<file path="src/rtl/wb_stage_hs_pkg.sv">
// Shared definitions for the writeback stage.
//   result_src_e : result source select encodings
//   F3_*         : load funct3 codes
//   wb_entry_t   : writeback entry layout {regwrite, rd, wdata} at the default
//                  core widths (XLEN=32, REG_AW=5)
//   occ_state_e  : occupancy of the output/skid pipeline
package core_pkg;

  typedef enum logic [1:0] {
    RS_ALU  = 2'b00,
    RS_LOAD = 2'b01,
    RS_PC4  = 2'b10,
    RS_IMM  = 2'b11
  } result_src_e;

  localparam logic [2:0] F3_LB  = 3'b000;
  localparam logic [2:0] F3_LH  = 3'b001;
  localparam logic [2:0] F3_LW  = 3'b010;
  localparam logic [2:0] F3_LD  = 3'b011;
  localparam logic [2:0] F3_LBU = 3'b100;
  localparam logic [2:0] F3_LHU = 3'b101;
  localparam logic [2:0] F3_LWU = 3'b110;

  typedef struct packed {
    logic        regwrite;
    logic [4:0]  rd;
    logic [31:0] wdata;
  } wb_entry_t;

  typedef enum logic [1:0] {
    ST_EMPTY = 2'b00,
    ST_ONE   = 2'b01,
    ST_TWO   = 2'b10
  } occ_state_e;

endpackage

</file>
<file path="src/rtl/wb_stage_hs_load_align.sv">
// load_align: combinational load formatter.
//   data   : raw aligned memory word
//   off    : byte offset within the word (low address bits)
//   funct3 : load size/sign code
//   result : extracted and sign/zero-extended load value
// LWU/LD only exist for XLEN=64; for XLEN=32 they pass data through unchanged.
module load_align
  import core_pkg::*;
#(
  parameter int unsigned XLEN = 32
) (
  input  logic [XLEN-1:0]              data,
  input  logic [$clog2(XLEN/8)-1:0]    off,
  input  logic [2:0]                   funct3,
  output logic [XLEN-1:0]              result
);

  localparam int unsigned OW = $clog2(XLEN/8);

  logic [7:0]  byteSel;
  logic [15:0] halfSel;
  logic [31:0] wordSel;

  assign byteSel = data[8*off +: 8];
  assign halfSel = data[16*off[OW-1:1] +: 16];

  generate
    if (XLEN == 64) begin : gWord64
      assign wordSel = data[32*off[OW-1] +: 32];
    end else begin : gWord32
      assign wordSel = data[31:0];
    end
  endgenerate

  always_comb begin
    result = data;
    case (funct3)
      F3_LB:  result = XLEN'($signed(byteSel));
      F3_LBU: result = XLEN'(byteSel);
      F3_LH:  result = XLEN'($signed(halfSel));
      F3_LHU: result = XLEN'(halfSel);
      F3_LW:  if (XLEN == 64) result = XLEN'($signed(wordSel));
      F3_LWU: if (XLEN == 64) result = XLEN'(wordSel);
      default: result = data;
    endcase
  end

endmodule

</file>
<file path="src/rtl/wb_stage_hs.sv">
// wb_stage_hs: writeback stage with valid/ready input, result mux, load
// formatting and a 2-deep (out + skid) pipeline toward the register file.
//   clk, rst (sync, active-high)
//   in_*      : retiring instruction from MEM (in_valid/in_ready handshake)
//   rf_*      : register-file write port (rf_valid/rf_ready handshake),
//               rf_we suppressed for x0 or regwrite=0
//   fwd_*     : WB->EX bypass of the out register; only driven when the
//               macro WB_FWD_EN is defined, otherwise tied to 0
//   instret   : retired instruction count (wraps)
module wb_stage_hs
  import core_pkg::*;
#(
  parameter int unsigned XLEN   = 32,
  parameter int unsigned REG_AW = 5,
  parameter int unsigned CNT_W  = 64
) (
  input  logic              clk,
  input  logic              rst,
  input  logic              in_valid,
  output logic              in_ready,
  input  logic              in_regwrite,
  input  logic [1:0]        in_result_src,
  input  logic [XLEN-1:0]   in_alu_result,
  input  logic [XLEN-1:0]   in_read_data,
  input  logic [XLEN-1:0]   in_pc_plus4,
  input  logic [XLEN-1:0]   in_imm,
  input  logic [2:0]        in_funct3,
  input  logic [REG_AW-1:0] in_rd,
  output logic              rf_valid,
  input  logic              rf_ready,
  output logic              rf_we,
  output logic [REG_AW-1:0] rf_rd,
  output logic [XLEN-1:0]   rf_wdata,
  output logic              fwd_valid,
  output logic [REG_AW-1:0] fwd_rd,
  output logic [XLEN-1:0]   fwd_data,
  output logic [CNT_W-1:0]  instret
);

  // Same layout as wb_entry_t, sized by this instance's parameters.
  typedef struct packed {
    logic              regwrite;
    logic [REG_AW-1:0] rd;
    logic [XLEN-1:0]   wdata;
  } entry_t;

  occ_state_e state, stateNext;
  entry_t     outE, skidE, inE;

  logic [XLEN-1:0] loadData;
  logic [XLEN-1:0] resultMux;
  logic            accept, retire, rfValidInt;
  logic            loadOut, loadSkid, skidToOut;

  load_align #(.XLEN(XLEN)) uLoadAlign (
    .data   (in_read_data),
    .off    (in_alu_result[$clog2(XLEN/8)-1:0]),
    .funct3 (in_funct3),
    .result (loadData)
  );

  always_comb begin
    resultMux = in_alu_result;
    case (result_src_e'(in_result_src))
      RS_ALU:  resultMux = in_alu_result;
      RS_LOAD: resultMux = loadData;
      RS_PC4:  resultMux = in_pc_plus4;
      RS_IMM:  resultMux = in_imm;
      default: resultMux = in_alu_result;
    endcase
  end

  assign inE = '{regwrite: in_regwrite, rd: in_rd, wdata: resultMux};

  // Masking with rst keeps the port quiet during the reset cycle itself,
  // before the synchronous clear has taken effect.
  assign rfValidInt = (state != ST_EMPTY) && !rst;
  assign in_ready   = (state != ST_TWO);
  assign accept     = in_valid && in_ready;
  assign retire     = rfValidInt && rf_ready;

  assign rf_valid = rfValidInt;
  assign rf_we    = rfValidInt && outE.regwrite && (outE.rd != '0);
  assign rf_rd    = outE.rd;
  assign rf_wdata = outE.wdata;

`ifdef WB_FWD_EN
  assign fwd_valid = rf_we;
  assign fwd_rd    = outE.rd;
  assign fwd_data  = outE.wdata;
`else
  assign fwd_valid = 1'b0;
  assign fwd_rd    = '0;
  assign fwd_data  = '0;
`endif

  always_comb begin
    stateNext = state;
    loadOut   = 1'b0;
    loadSkid  = 1'b0;
    skidToOut = 1'b0;
    case (state)
      ST_EMPTY: begin
        if (accept) begin
          stateNext = ST_ONE;
          loadOut   = 1'b1;
        end
      end
      ST_ONE: begin
        if (accept && retire) begin
          loadOut = 1'b1;
        end else if (accept) begin
          stateNext = ST_TWO;
          loadSkid  = 1'b1;
        end else if (retire) begin
          stateNext = ST_EMPTY;
        end
      end
      ST_TWO: begin
        if (retire) begin
          stateNext = ST_ONE;
          skidToOut = 1'b1;
        end
      end
      default: stateNext = ST_EMPTY;
    endcase
  end

  always_ff @(posedge clk) begin
    if (rst) begin
      state   <= ST_EMPTY;
      outE    <= '0;
      skidE   <= '0;
      instret <= '0;
    end else begin
      state <= stateNext;
      if (loadOut) begin
        outE <= inE;
      end else if (skidToOut) begin
        outE <= skidE;
      end
      if (loadSkid) begin
        skidE <= inE;
      end
      if (retire) begin
        instret <= instret + CNT_W'(1);
      end
    end
  end

endmodule

</file>
<file path="config.mk">
export PLATFORM = ihp-sg13g2
export DESIGN_NAME = wb_stage_hs
export DESIGN_NICKNAME = d
export VERILOG_FILES = /design/src/rtl/wb_stage_hs_pkg.sv /design/src/rtl/wb_stage_hs_load_align.sv /design/src/rtl/wb_stage_hs.sv
export SDC_FILE = /design/constraint.sdc
export NUM_CORES = 1
export LEC_CHECK = 0
export ABC_CLOCK_PERIOD_IN_PS = 2100
export BUFFER_PORTS_ARGS = -buffer_cell sg13g2_buf_2
export CELL_PAD_IN_SITES_DETAIL_PLACEMENT = 1
export CELL_PAD_IN_SITES_GLOBAL_PLACEMENT = 2
export CORE_MARGIN = 20
export CORE_UTILIZATION = 34
export DETAILED_ROUTE_END_ITERATION = 8
export HOLD_SLACK_MARGIN = 0.05
export PLACE_DENSITY = 0.84
export SLEW_MARGIN = 25
export SYNTH_ARGS = -nofsm -noshare
export SYNTH_HDL_FRONTEND = slang
export SYNTH_SLANG_ARGS = --single-unit
</file>
<file path="constraint.sdc">
create_clock -name clk -period 2.1 [get_ports clk]
set_clock_uncertainty 0.2 [all_clocks]
set_input_delay 0.21 -clock clk [delete_from_list [all_inputs] [get_ports clk]]
set_output_delay 0.21 -clock clk [all_outputs]
set_load 0.03 [all_outputs]
</file>
==> Word level (Yosys, flattened, before mapping) <==
Cells that the tools add are included.
{ "totals": {"regBits": 142, "input_bits": 143, "out_inout_bits": 142} }
{ "classes": {"n_shift": 2, "n_reduce_logical": 14, "eq_ne": 13, "add_sub_neg": 1, "mux": 17} }
{ "ops": {"columns": ["operator", "count"], "rows": [
  ["one-hot mux 32 bit (4 select lines)", 2],
  ["2-to-1 mux 38 bit", 2],
  ["adder 64 x 1 -> 64 bit (second input constant)", 1],
  ["indexed part select 32 x 6 -> 16 bit", 1],
  ["indexed part select 32 x 6 -> 8 bit", 1],
  ["2-to-1 mux 2 bit", 5],
  ["inequality test 2 bit (second input constant)", 4],
  ["== test 2 bit (second input constant)", 3],
  ["== test 3 bit (second input constant)", 2],
  ["logical AND 1 bit", 6],
  ["2-to-1 mux 1 bit", 6],
  ["one-hot mux 2 bit (3 select lines)", 1],
  ["nonzero test 5 bit", 1],
  ["== test 2 x 1 -> 1 bit (second input constant)", 2],
  ["zero test 2 bit", 2],
  ["AND reduction 4 bit", 1],
  ["nonzero test 2 bit", 2],
  ["== test 3 x 1 -> 1 bit (second input constant)", 1],
  ["zero test 3 bit", 1],
  ["inequality test 3 bit (second input constant)", 1],
  ["one-hot mux 1 bit (2 select lines)", 1],
  ["zero test 1 bit", 1]
]} }

==> Depth between registers and ports, before layout <==
Gate-level depths: netlist (run 1).
{ "depth": {"word_depth": 7, "mapped_depth": 9, "ltp_nobuf": 5} }

==> Hierarchy <==
Synthesis (run 1) repeated with hierarchy kept, for this count alone.
{ "hier_totals": {"cells_unflattened": 1026, "hier_area_um2": 16371.0} }
{ "modules_own_cells": {"columns": ["module", "area_each_um2", "cells_per_inst", "n_inst", "seq_area_each_um2"], "rows": [
  ["wb_stage_hs", 15035.9, 903, 1, 6956.4],
  ["load_align", 1335.1, 123, 1, 0.0]
]} }

==> Worst setup path after synthesis (run 1) <==
OpenSTA, ideal clock, no wires.
{ "synth_timing": {"kind": "register -> register", "start": "register instret[10]", "end": "register instret[42]", "setup_slack_ps": 509, "t_required_ps": 1774, "setup_ps": 126, "path_stages_with_launch": 9, "t_arrival_ps": 1265, "path_cell_list": "dfrbpq_1 and4_1 buf_1 and4_1 nand4_1 buf_2 buf_4 or3_2 a21oi_1"} }
{ "synth_via": {"elab_chain_cells": 1} }
{ "synth_lines": {"columns": ["element", "line", "rtl"], "rows": [
  ["start, declared", "wb_stage_hs.sv:37", "output logic [CNT_W-1:0] instret"],
  ["start signal, assigned", "wb_stage_hs.sv:146", "instret <= instret + CNT_W'(1);"],
  ["adder 64 x 1 -> 64 bit", "wb_stage_hs.sv:146", null]
]} }
No other way between the ends.
A chain may end at the register's enable or synchronous reset.

==> Worst setup path after layout (run 1) <==
{ "layout_timing": {"start": "input rf_ready", "end": "register outE, in the netlist rf_wdata[22]"} }
{ "layout_via": {"elab_chain_cells": 5} }
{ "layout_lines": {"columns": ["element", "line", "rtl"], "rows": [
  ["start, declared", "wb_stage_hs.sv:30", "input logic rf_ready,"],
  ["logical AND 1 bit *", "wb_stage_hs.sv:80", "assign retire = rfValidInt && rf_ready;"],
  ["logical AND 1 bit", "wb_stage_hs.sv:110", "if (accept && retire) begin"],
  ["2-to-1 mux 1 bit", "wb_stage_hs.sv:110", null],
  ["one-hot mux 1 bit (2 select lines)", "wb_stage_hs.sv:102", "case (state)"],
  ["2-to-1 mux 38 bit or nonzero test 2 bit (tied branches)", null, null],
  ["end signal, assigned", "wb_stage_hs.sv:138", "outE <= inE;"],
  ["end signal, assigned", "wb_stage_hs.sv:140", "outE <= skidE;"],
  ["end, declared", "wb_stage_hs.sv:48", "entry_t outE, skidE, inE;"]
]} }
Mark *: on every way between the ends. The rest lies on a longest branch, timed or not.

==> results of run 1 <==
-- critical path: stages --
cell and delay, ns:
dlygate4sd3_1 0.37, buf_2 0.13, nor2b_1 0.13, buf_2 0.14, o21ai_1 0.11, buf_1 0.14
nor2_2 0.17, buf_4 0.18, a221oi_1 0.10, dlygate4sd3_1 0.41
-- layout by cell type (no fill, tap or decap), types with 34 or more instances in the layout --
| cell | synthesis | final |
|---|---|---|
| nor2_1 | 46 | 46 |
| mux2_1 | 63 | 63 |
| o21ai_1 | 90 | 90 |
| nand3_1 | 34 | 34 |
| and2_1 | 40 | 40 |
| buf_1 | 127 | 105 |
| a221oi_1 | 67 | 67 |
| a21oi_1 | 117 | 116 |
| nand2_1 | 58 | 58 |
| buf_2 | 33 | 260 |
| a21o_1 | 36 | 36 |
| buf_8 | 2 | 34 |
| tiehi | 1 | 142 |
| dlygate4sd3_1 | 0 | 118 |
| dfrbpq_1 | 142 | 142 |
| inv_1 | 37 | 49 |
| tielo | 1 | 38 |
-- final cells by class --
cell class | count | area [µm²]
fill | 3409 | 25200
multi-input combinational | 754 | 8290
sequential | 142 | 6960
timing repair buffer | 488 | 5130
clock buffer | 49 | 1500
tie | 180 | 1310
inverter | 37 | 205
clock inverter | 14 | 76.2
-- power by group --
part	internal, mW	switching [mW]	total (mW)
Sequential	3.80	0.0384	3.83
Clock	2.28	1.04	3.32
Combinational	0.457	0.547	1.00
-- registers in the layout, indices dropped and copies added, names as in the netlist --
signal,count
instret,64
skidE,38
rf_wdata,32
rf_rd,5
state,2
outE,1
-- logic make-up (layout without fill, tap and decap cells) --
| logic type | after synthesis | after routing | synth area share (%) |
|---|---|---|---|
| DFF | 142 | 142 | 41.4 |
| and+or+nand+nor | 331 | 331 | 18.8 |
| muxes | 63 | 63 | 6.81 |
| AOI/OAI and AO/OA | 330 | 330 | 21.1 |
| xor gates and xnor gates | 30 | 30 | 2.59 |
| other | 2 | 180 | 0.0865 |
| buffers and inverters | 204 | 588 | 9.19 |
-- what timing repair did --
| item | 4_1_cts | 5_1_grt |
|---|---|---|
| resized for setup | 0 | 14 |
| hold buffers | 118 | 0 |
| setup endpoints to repair | 0 | 6 |
| endpoints found under the hold margin | 83 | 0 |
| setup buffers | 0 | 3 |
-- routing by layer --
| layer | up-vias | part of all wire (%) | global-route usage [%] | wire length [µm] |
|---|---|---|---|---|
| Metal1 | 4938 | - | - | - |
| Metal2 | 4519 | 54 | 24.5 | 27800 |
| Metal3 | 179 | 44 | 15.3 | 22600 |
| Metal4 | 0 | 2.8 | 0.233 | 1430 |
| Metal5 | - | 0 | 0 | 0 |
-- path summary, 6_finish.rpt --
path / depth (start not counted) / endpoint
setup / recovery: 10 / rf_wdata[22]
hold / removal: 5 / skidE[3]
setup reg to reg: 8 / rf_wdata[20]
hold reg to reg: 2 / skidE[33]
==> results.json, run 1 <==
{
  "place.gp.congestion": 0.590,
  "min_period_ns": 2.02,
  "r2r_slack_ns": 0.17,
  "placed_area_um2": 19900,
  "total_power_mw": 8.16,
  "ir_drop_mv": 6.41,
  "yosysMostFrequentCell": "dfrbpq_1",
  "num_vias": 9636,
  "seq_area_frac_synth_pct": 41.4,
  "rows": 58,
  "antenna_left": 0,
  "drv_fanout": 1,
  "grt_use_total_pct": 9.75,
  "critPathLaunchType": "input port",
  "synthTopCellsByArea": "dfrbpq_1, mux2_1, a21oi_1, a221oi_1, buf_1",
  "core_um2": 48600,
  "drc": 0,
  "n_antenna_cell": 0,
  "die_y_um": 262,
  "worstPathRequired_ns": 2.15,
  "timing.critical_path.from": "rf_ready",
  "post_drt_via_cell_ratio": 5.79,
  "cts_buffers": 49,
  "syn-cell-area_um2": 16800,
  "synth_top_cell_area_share_pct": 41.4,
  "timing.final.crit_share_pct": 96.4,
  "drive_above_1_share_pct": 20.0,
  "end_kind": "register",
  "yosys_warnings": 1,
  "path_max_fanout": 7,
  "ios": 285,
  "wl_per_cell_um": 31.1,
  "preCtsSetupSlack_ns": 0.234,
  "worstMarginPinSlew_ns": 0.402,
  "finalHoldViolations": 0,
  "die_x_um": 262,
  "fp.dieArea_um2": 68800,
  "setup_viol": 0,
  "maxCapViolations": 0,
  "hp-start": "in_alu_result[3]",
  "layout.cells.non_filler": 1664,
  "ys_types": 36,
  "powerDensity_nw_per_um2": 348,
  "portBuffers": 246,
  "grt_pass1_vias": 10300,
  "drt_iter0_drc": 411,
  "n_tap_cell": 0,
  "holdWs_ns": 0.0565,
  "insertion_delay_ns": 0.38,
  "grt_pass1_wl_mm": 77.4,
  "synth_top_area_cell": "dfrbpq_1",
  "hold_path_class": "in -> reg",
  "grt_max_degree": 17,
  "avgSynthCellArea_um2": 15.2,
  "antenna_found_initial": 0,
  "synthFlopType": "dfrbpq_1",
  "leakagePower_nw": 1570,
  "start_util_pct": 34.5,
  "crit-reg2reg-launch": "state[0]",
  "cts.clk_slew.worst_paths_ns": 0.03,
  "area_delta_synth_final_pct": 39.8,
  "fin_util_pct": 48.3,
  "drt_wl_total_mm": 51.8,
  "outcome": "finished, violations left",
  "synth-seq-cells": 142,
  "tns_ns": 0,
  "dp_cells": 1480,
  "finalInstanceArea_um2": 23500,
  "violations": "max-fanout violations",
  "dr.pass1.iters": 4,
  "nNetsFinal": 1795,
  "maxSlewHeadroom_pct": 84.0,
  "critPathKind": "in -> reg",
  "critPathArrivalTime_ns": 2.08,
  "cts_tree": "done",
  "cts.path.max_buffers": 3,
  "layout_setup_ws_ns": 0.0755,
  "synth_common_cells": "dfrbpq_1, buf_1, a21oi_1",
  "gr-total-overflow": 0,
  "root_buffer": "buf_8",
  "clock_sinks": 142,
  "max_clock_freq_mhz": 494,
  "cts_max_level": 5,
  "dp_hpwl_mm": 39.3,
  "syn-instance-count": 1102,
  "drv_slew": 0
}
No activity file was read; power rests on OpenSTA's default activity.
==> run 2, diff against run 1 <==
--- a/config.mk
+++ b/config.mk
@@ -8,12 +8,13 @@
 export ABC_CLOCK_PERIOD_IN_PS = 2100
 export BUFFER_PORTS_ARGS = -buffer_cell sg13g2_buf_2
 export CELL_PAD_IN_SITES_DETAIL_PLACEMENT = 1
-export CELL_PAD_IN_SITES_GLOBAL_PLACEMENT = 2
+export CELL_PAD_IN_SITES_GLOBAL_PLACEMENT = 1
 export CORE_MARGIN = 20
-export CORE_UTILIZATION = 34
+export CORE_UTILIZATION = 42
+export CTS_CLUSTER_DIAMETER = 200
 export DETAILED_ROUTE_END_ITERATION = 8
 export HOLD_SLACK_MARGIN = 0.05
-export PLACE_DENSITY = 0.84
+export PLACE_DENSITY = 0.85
 export SLEW_MARGIN = 25
 export SYNTH_ARGS = -nofsm -noshare
 export SYNTH_HDL_FRONTEND = slang
==> run 2 against run 1 <==
Compared with the run above: worst setup slack lost 0.043 ns; die area shrank 16%; count of clock-buffer cells in the layout is the same; clock power is essentially flat; sequential cell count is the same; the run still ends with max-fanout violations unresolved; first-iteration DRC count grew 140%; largest cell class unchanged; sequential share of layout area shrank 0.22 points; non-clock buffer count grew 8.
==> results.json, run 2 (synthesis results as in run 1) <==
{
  "outcome": "finished, violations left",
  "violations": "max-fanout violations",
  "worstPathRequired_ns": 2.15,
  "finalHoldViolations": 0,
  "antenna_left": 0,
  "grt_pass1_wl_mm": 84.4,
  "rows": 52,
  "core_um2": 39200,
  "layout_commonest_cell": "buf_2",
  "root_buffer": "buf_8",
  "ir_drop_mv": 18.9,
  "gr-total-overflow": 0,
  "path_max_fanout": 8,
  "n_tap_cell": 0,
  "ios": 285,
  "start_util_pct": 42.8,
  "finalInstanceArea_um2": 23600,
  "clock_sinks": 142,
  "nNetsFinal": 1803,
  "num_vias": 10500,
  "powerDensity_nw_per_um2": 349,
  "min_period_ns": 2.07,
  "critPathArrivalTime_ns": 2.12,
  "hp-start": "in_alu_result[2]",
  "grt_max_degree": 17,
  "setup_viol": 0,
  "dr.pass1.iters": 4,
  "die_y_um": 240,
  "drive_above_1_share_pct": 20.3,
  "end_kind": "register",
  "wl_per_cell_um": 34.5,
  "portBuffers": 246,
  "timing.critical_path.from": "rf_ready",
  "layout_common_cells": "buf_2, dfrbpq_1, tiehi, dlygate4sd3_1, a21oi_1",
  "n_antenna_cell": 0,
  "antenna_found_initial": 0,
  "grt_use_total_pct": 12.8,
  "post_drt_via_cell_ratio": 6.28,
  "regMostFlops": "instret",
  "drt_iter0_drc": 981,
  "cts.path.max_buffers": 3,
  "die_x_um": 240,
  "leakagePower_nw": 964,
  "cts_buffers": 49,
  "cts.clk_slew.worst_paths_ns": 0.03,
  "fin_util_pct": 60.2,
  "reg2regPathDepth": 8,
  "dp_hpwl_mm": 38.1,
  "fp.dieArea_um2": 57600,
  "cts_max_level": 5,
  "place.gp.congestion": 0.607,
  "drt_wl_total_mm": 57.6,
  "whs_path_depth": 5,
  "hold_path_class": "in -> reg",
  "maxSlewHeadroom_pct": 83.2,
  "drv_fanout": 1,
  "insertion_delay_ns": 0.37,
  "drc": 0,
  "max_clock_freq_mhz": 484,
  "critPathLaunchType": "input port",
  "area_delta_synth_final_pct": 40.8,
  "drv_slew": 0,
  "worstMarginPinSlew_ns": 0.420,
  "maxCapViolations": 0,
  "grt_pass1_vias": 10600,
  "largest_reg_flops": 64,
  "cts_tree": "done",
  "critPathKind": "in -> reg",
  "placed_area_um2": 19800,
  "crit-reg2reg-launch": "state[0]",
  "timing.final.crit_share_pct": 98.4
}
run 2: changes by cell type in the layout (fill, tap and decap cells not counted), sizes merged:
cell / before / now
buf: 419 / 415
dlygate4sd3: 118 / 130
run 2: metal layers:
| metal | global-route usage [%] | vias up | wire length [µm] |
|---|---|---|---|
| Metal1 | - | 4954 | - |
| Metal2 | 34.1 | 5058 | 31200 |
| Metal3 | 17.8 | 483 | 22700 |
| Metal4 | 1.19 | 3 | 3750 |
| Metal5 | 0 | - | 13 |
run 2: final cells by class:
class                   instances  area, µm²
repair buffers                496       5310
clock inverters                14       76.2
inverters                      37        205
fillers                      2651      15600
flip-flops and latches        142       6960
clock buffers                  49       1500
multi-input cells             754       8290
tie cells                     180       1310
run 2: worst paths after layout:
check / end / slack, ns
setup reg to reg: skidE[15] / 0.11
setup / recovery: rf_wdata[30] / 0.03
hold reg to reg: outE[37] / 0.09
hold / removal: skidE[2] / 0.09
run 2: what timing repair did:
| item | in CTS | in global routing |
|---|---|---|
| setup endpoints to repair | 0 | 16 |
| hold endpoints to repair | 82 | 0 |
| setup buffers | 0 | 8 |
| hold buffers | 130 | 0 |
| resized for setup | 0 | 23 |
run 2: critical path: stages:
cell           delay (ns)
dlygate4sd3_1        0.35
buf_2                0.13
nor2b_1              0.14
buf_2                0.16
o21ai_1              0.08
buf_2                0.14
a21oi_2              0.10
buf_1                0.24
a221oi_1             0.14
dlygate4sd3_1        0.42
run 2: power breakdown:
group / internal (mW) / switching (mW)
registers: 3.80 / 0.0415
logic: 0.473 / 0.592
clock network: 2.28 / 1.06
total: 6.55 / 1.70
run 2: metrics by stage:
step                total power, mW  setup slack, ns  TNS [ns]  instances  hold slack, ns
detailed placement             4.65            0.229         0       1471          0.0928
CTS                            8.14         0.000909         0       1664          0.0520
floorplan                      4.38            0.509         0       1280          0.0768
global placement               4.63            0.303         0       1471          0.0866
global route                   8.46         -0.00310  -0.00310       1672          0.0943
finish                         8.24           0.0328         0       1672          0.0855
==> run 3, diff against run 2 <==
--- a/config.mk
+++ b/config.mk
@@ -10,11 +10,12 @@
 export CELL_PAD_IN_SITES_DETAIL_PLACEMENT = 1
 export CELL_PAD_IN_SITES_GLOBAL_PLACEMENT = 1
 export CORE_MARGIN = 20
-export CORE_UTILIZATION = 42
+export CORE_UTILIZATION = 43
+export CTS_BUF_LIST = sg13g2_buf_8
 export CTS_CLUSTER_DIAMETER = 200
 export DETAILED_ROUTE_END_ITERATION = 8
 export HOLD_SLACK_MARGIN = 0.05
-export PLACE_DENSITY = 0.85
+export PLACE_DENSITY = 0.87
 export SLEW_MARGIN = 25
 export SYNTH_ARGS = -nofsm -noshare
 export SYNTH_HDL_FRONTEND = slang
==> run 3 against run 2 <==
Compared with the run above: the flow still finishes with violations (max-fanout violations); die area is 1.9% lower; final area is 6.5% lower; final cell count is 4.4% lower; non-clock buffer count is 73 lower; via count is 6.7% lower; first-iteration DRC count is 42% lower; highest routed layer unchanged; largest cell class unchanged; largest power group unchanged; core utilization is 2.1 points lower; critical path type unchanged.
==> results.json, run 3 (synthesis results as in run 1) <==
{
  "setup_viol": 0,
  "tns_ns": 0,
  "die_y_um": 238,
  "grt_max_degree": 17,
  "antenna_left": 0,
  "fp.dieArea_um2": 56500,
  "maxCapViolations": 0,
  "drt_wl_total_mm": 51.0,
  "reg2regPathDepth": 7,
  "post_drt_via_cell_ratio": 6.13,
  "powerDensity_nw_per_um2": 333,
  "die_x_um": 238,
  "total_power_mw": 7.37,
  "drc": 0,
  "critical_path.top_delay_family": "buffers and inverters",
  "area_delta_synth_final_pct": 31.7,
  "timing.final.crit_share_pct": 96.6,
  "crit-reg2reg-launch": "instret[10]",
  "min_period_ns": 2.03,
  "n_antenna_cell": 0,
  "num_vias": 9796,
  "cts_tree": "done",
  "insertion_delay_ns": 0.30,
  "violations": "max-fanout violations",
  "core_um2": 38000,
  "grt_setup_unrepaired": "false",
  "drv_fanout": 1,
  "wl_per_cell_um": 31.9,
  "rows": 51,
  "crit_path_max_incr_delay_ns": 0.40,
  "grt_pass1_vias": 10100,
  "worstPathCellList": "dlygate4sd3_1 > buf_2 > buf_1 > inv_1 > buf_2 > buf_1 > o21ai_1 > a221oi_1 > dlygate4sd3_1",
  "grt_pass1_wl_mm": 76.1,
  "critPathArrivalTime_ns": 2.01,
  "portBuffers": 246,
  "critPathLaunchType": "input port",
  "hold_path_class": "in -> reg",
  "layout_common_cells": "buf_2, dfrbpq_1, tiehi, a21oi_1, buf_1",
  "critical_path_buf_inv_count": 7,
  "drive_above_1_share_pct": 20.5,
  "holdPathEnd": "skidE[6]",
  "place.gp.congestion": 0.608,
  "cts.path.max_buffers": 3,
  "cts_buffers": 49,
  "regMostFlops": "instret",
  "worstMarginPinSlew_ns": 0.472,
  "path_max_fanout": 8,
  "hp-start": "in_valid",
  "r2r_slack_ns": 0.19,
  "grt_use_total_pct": 11.6,
  "largest_reg_flops": 64,
  "clock_sinks": 142,
  "dr.pass1.iters": 5,
  "outcome": "finished, violations left",
  "maxSlewHeadroom_pct": 81.2,
  "timing.critical_path.from": "rst",
  "max_clock_freq_mhz": 493,
  "r2r_end": "instret[39]",
  "start_util_pct": 44.1,
  "gr-total-overflow": 0,
  "slowest_stage": "dlygate4sd3_1",
  "root_buffer": "buf_8",
  "cts_max_level": 5,
  "n_tap_cell": 0,
  "layout_commonest_cell": "buf_2",
  "drv_slew": 0,
  "drt_iter0_drc": 572,
  "ios": 285,
  "dp_hpwl_mm": 38.8,
  "finalHoldViolations": 0,
  "antenna_found_initial": 0,
  "nNetsFinal": 1730,
  "ir_drop_mv": 6.32,
  "critPathKind": "in -> reg",
  "cts.clk_slew.worst_paths_ns": 0.03,
  "whs_path_depth": 5,
  "end_kind": "register",
  "leakagePower_nw": 956,
  "worstPathRequired_ns": 2.08
}
run 3: layer usage:
layer	vias up	track usage [%]	wire (µm)	part of all wire (%)
Metal4	2	0.550	2430	4.8
Metal2	4616	29.9	27200	53
Metal3	369	17.5	21300	42
Metal1	4809	-	-	-
Metal5	-	0	8	0.016
run 3: report_power, final:
part	switching [mW]	internal (mW)	total [mW]
combinational	0.539	0.367	0.906
clock	0.905	1.72	2.63
sequential	0.0391	3.80	3.84
total	1.48	5.89	7.37
run 3: final cells by class:
type / instances / area, µm²
inverter: 37 / 201
fill: 2636 / 15900
clock inverter: 14 / 76.2
multi-input combinational: 754 / 8280
sequential: 142 / 6960
clock buffer: 49 / 1160
tie: 180 / 1310
timing repair buffer: 423 / 4140
run 3: tightest hold or removal path, stage by stage:
cell      delay (ns)
buf_2           0.08
nand2b_1        0.07
nor3_2          0.07
nor2_1          0.06
nor3_1          0.04
run 3: timing repair:
| action | CTS | global route |
|---|---|---|
| hold buffers | 62 | 0 |
| gates resized for setup | 0 | 1 |
| setup buffers | 0 | 2 |
| endpoints found under the setup margin | 0 | 4 |
| endpoints found under the hold margin | 61 | 0 |
run 3: worst max path at each step:
stage	cells after the start	end
6_report	9	skidE[11]
5_1_grt	9	skidE[10]
4_1_cts	9	skidE[11]
3_5_place_dp	7	instret[39]
3_3_place_gp	7	instret[47]
2_1_floorplan	8	instret[42]
run 3: per-stage QoR:
step	instances	hold WS [ns]	util, %	instance area, µm²	setup slack, ns
2_1_floorplan	1280	0.0768	-	18100	0.509
3_3_place_gp	1472	0.0855	52.2	19800	0.258
3_5_place_dp	1472	0.0893	52.2	19800	0.183
4_1_cts	1597	0.0523	58.1	22100	0.0626
5_1_grt	1599	0.0567	58.1	22100	0.0110
6_report	1599	0.0738	58.1	22100	0.0705
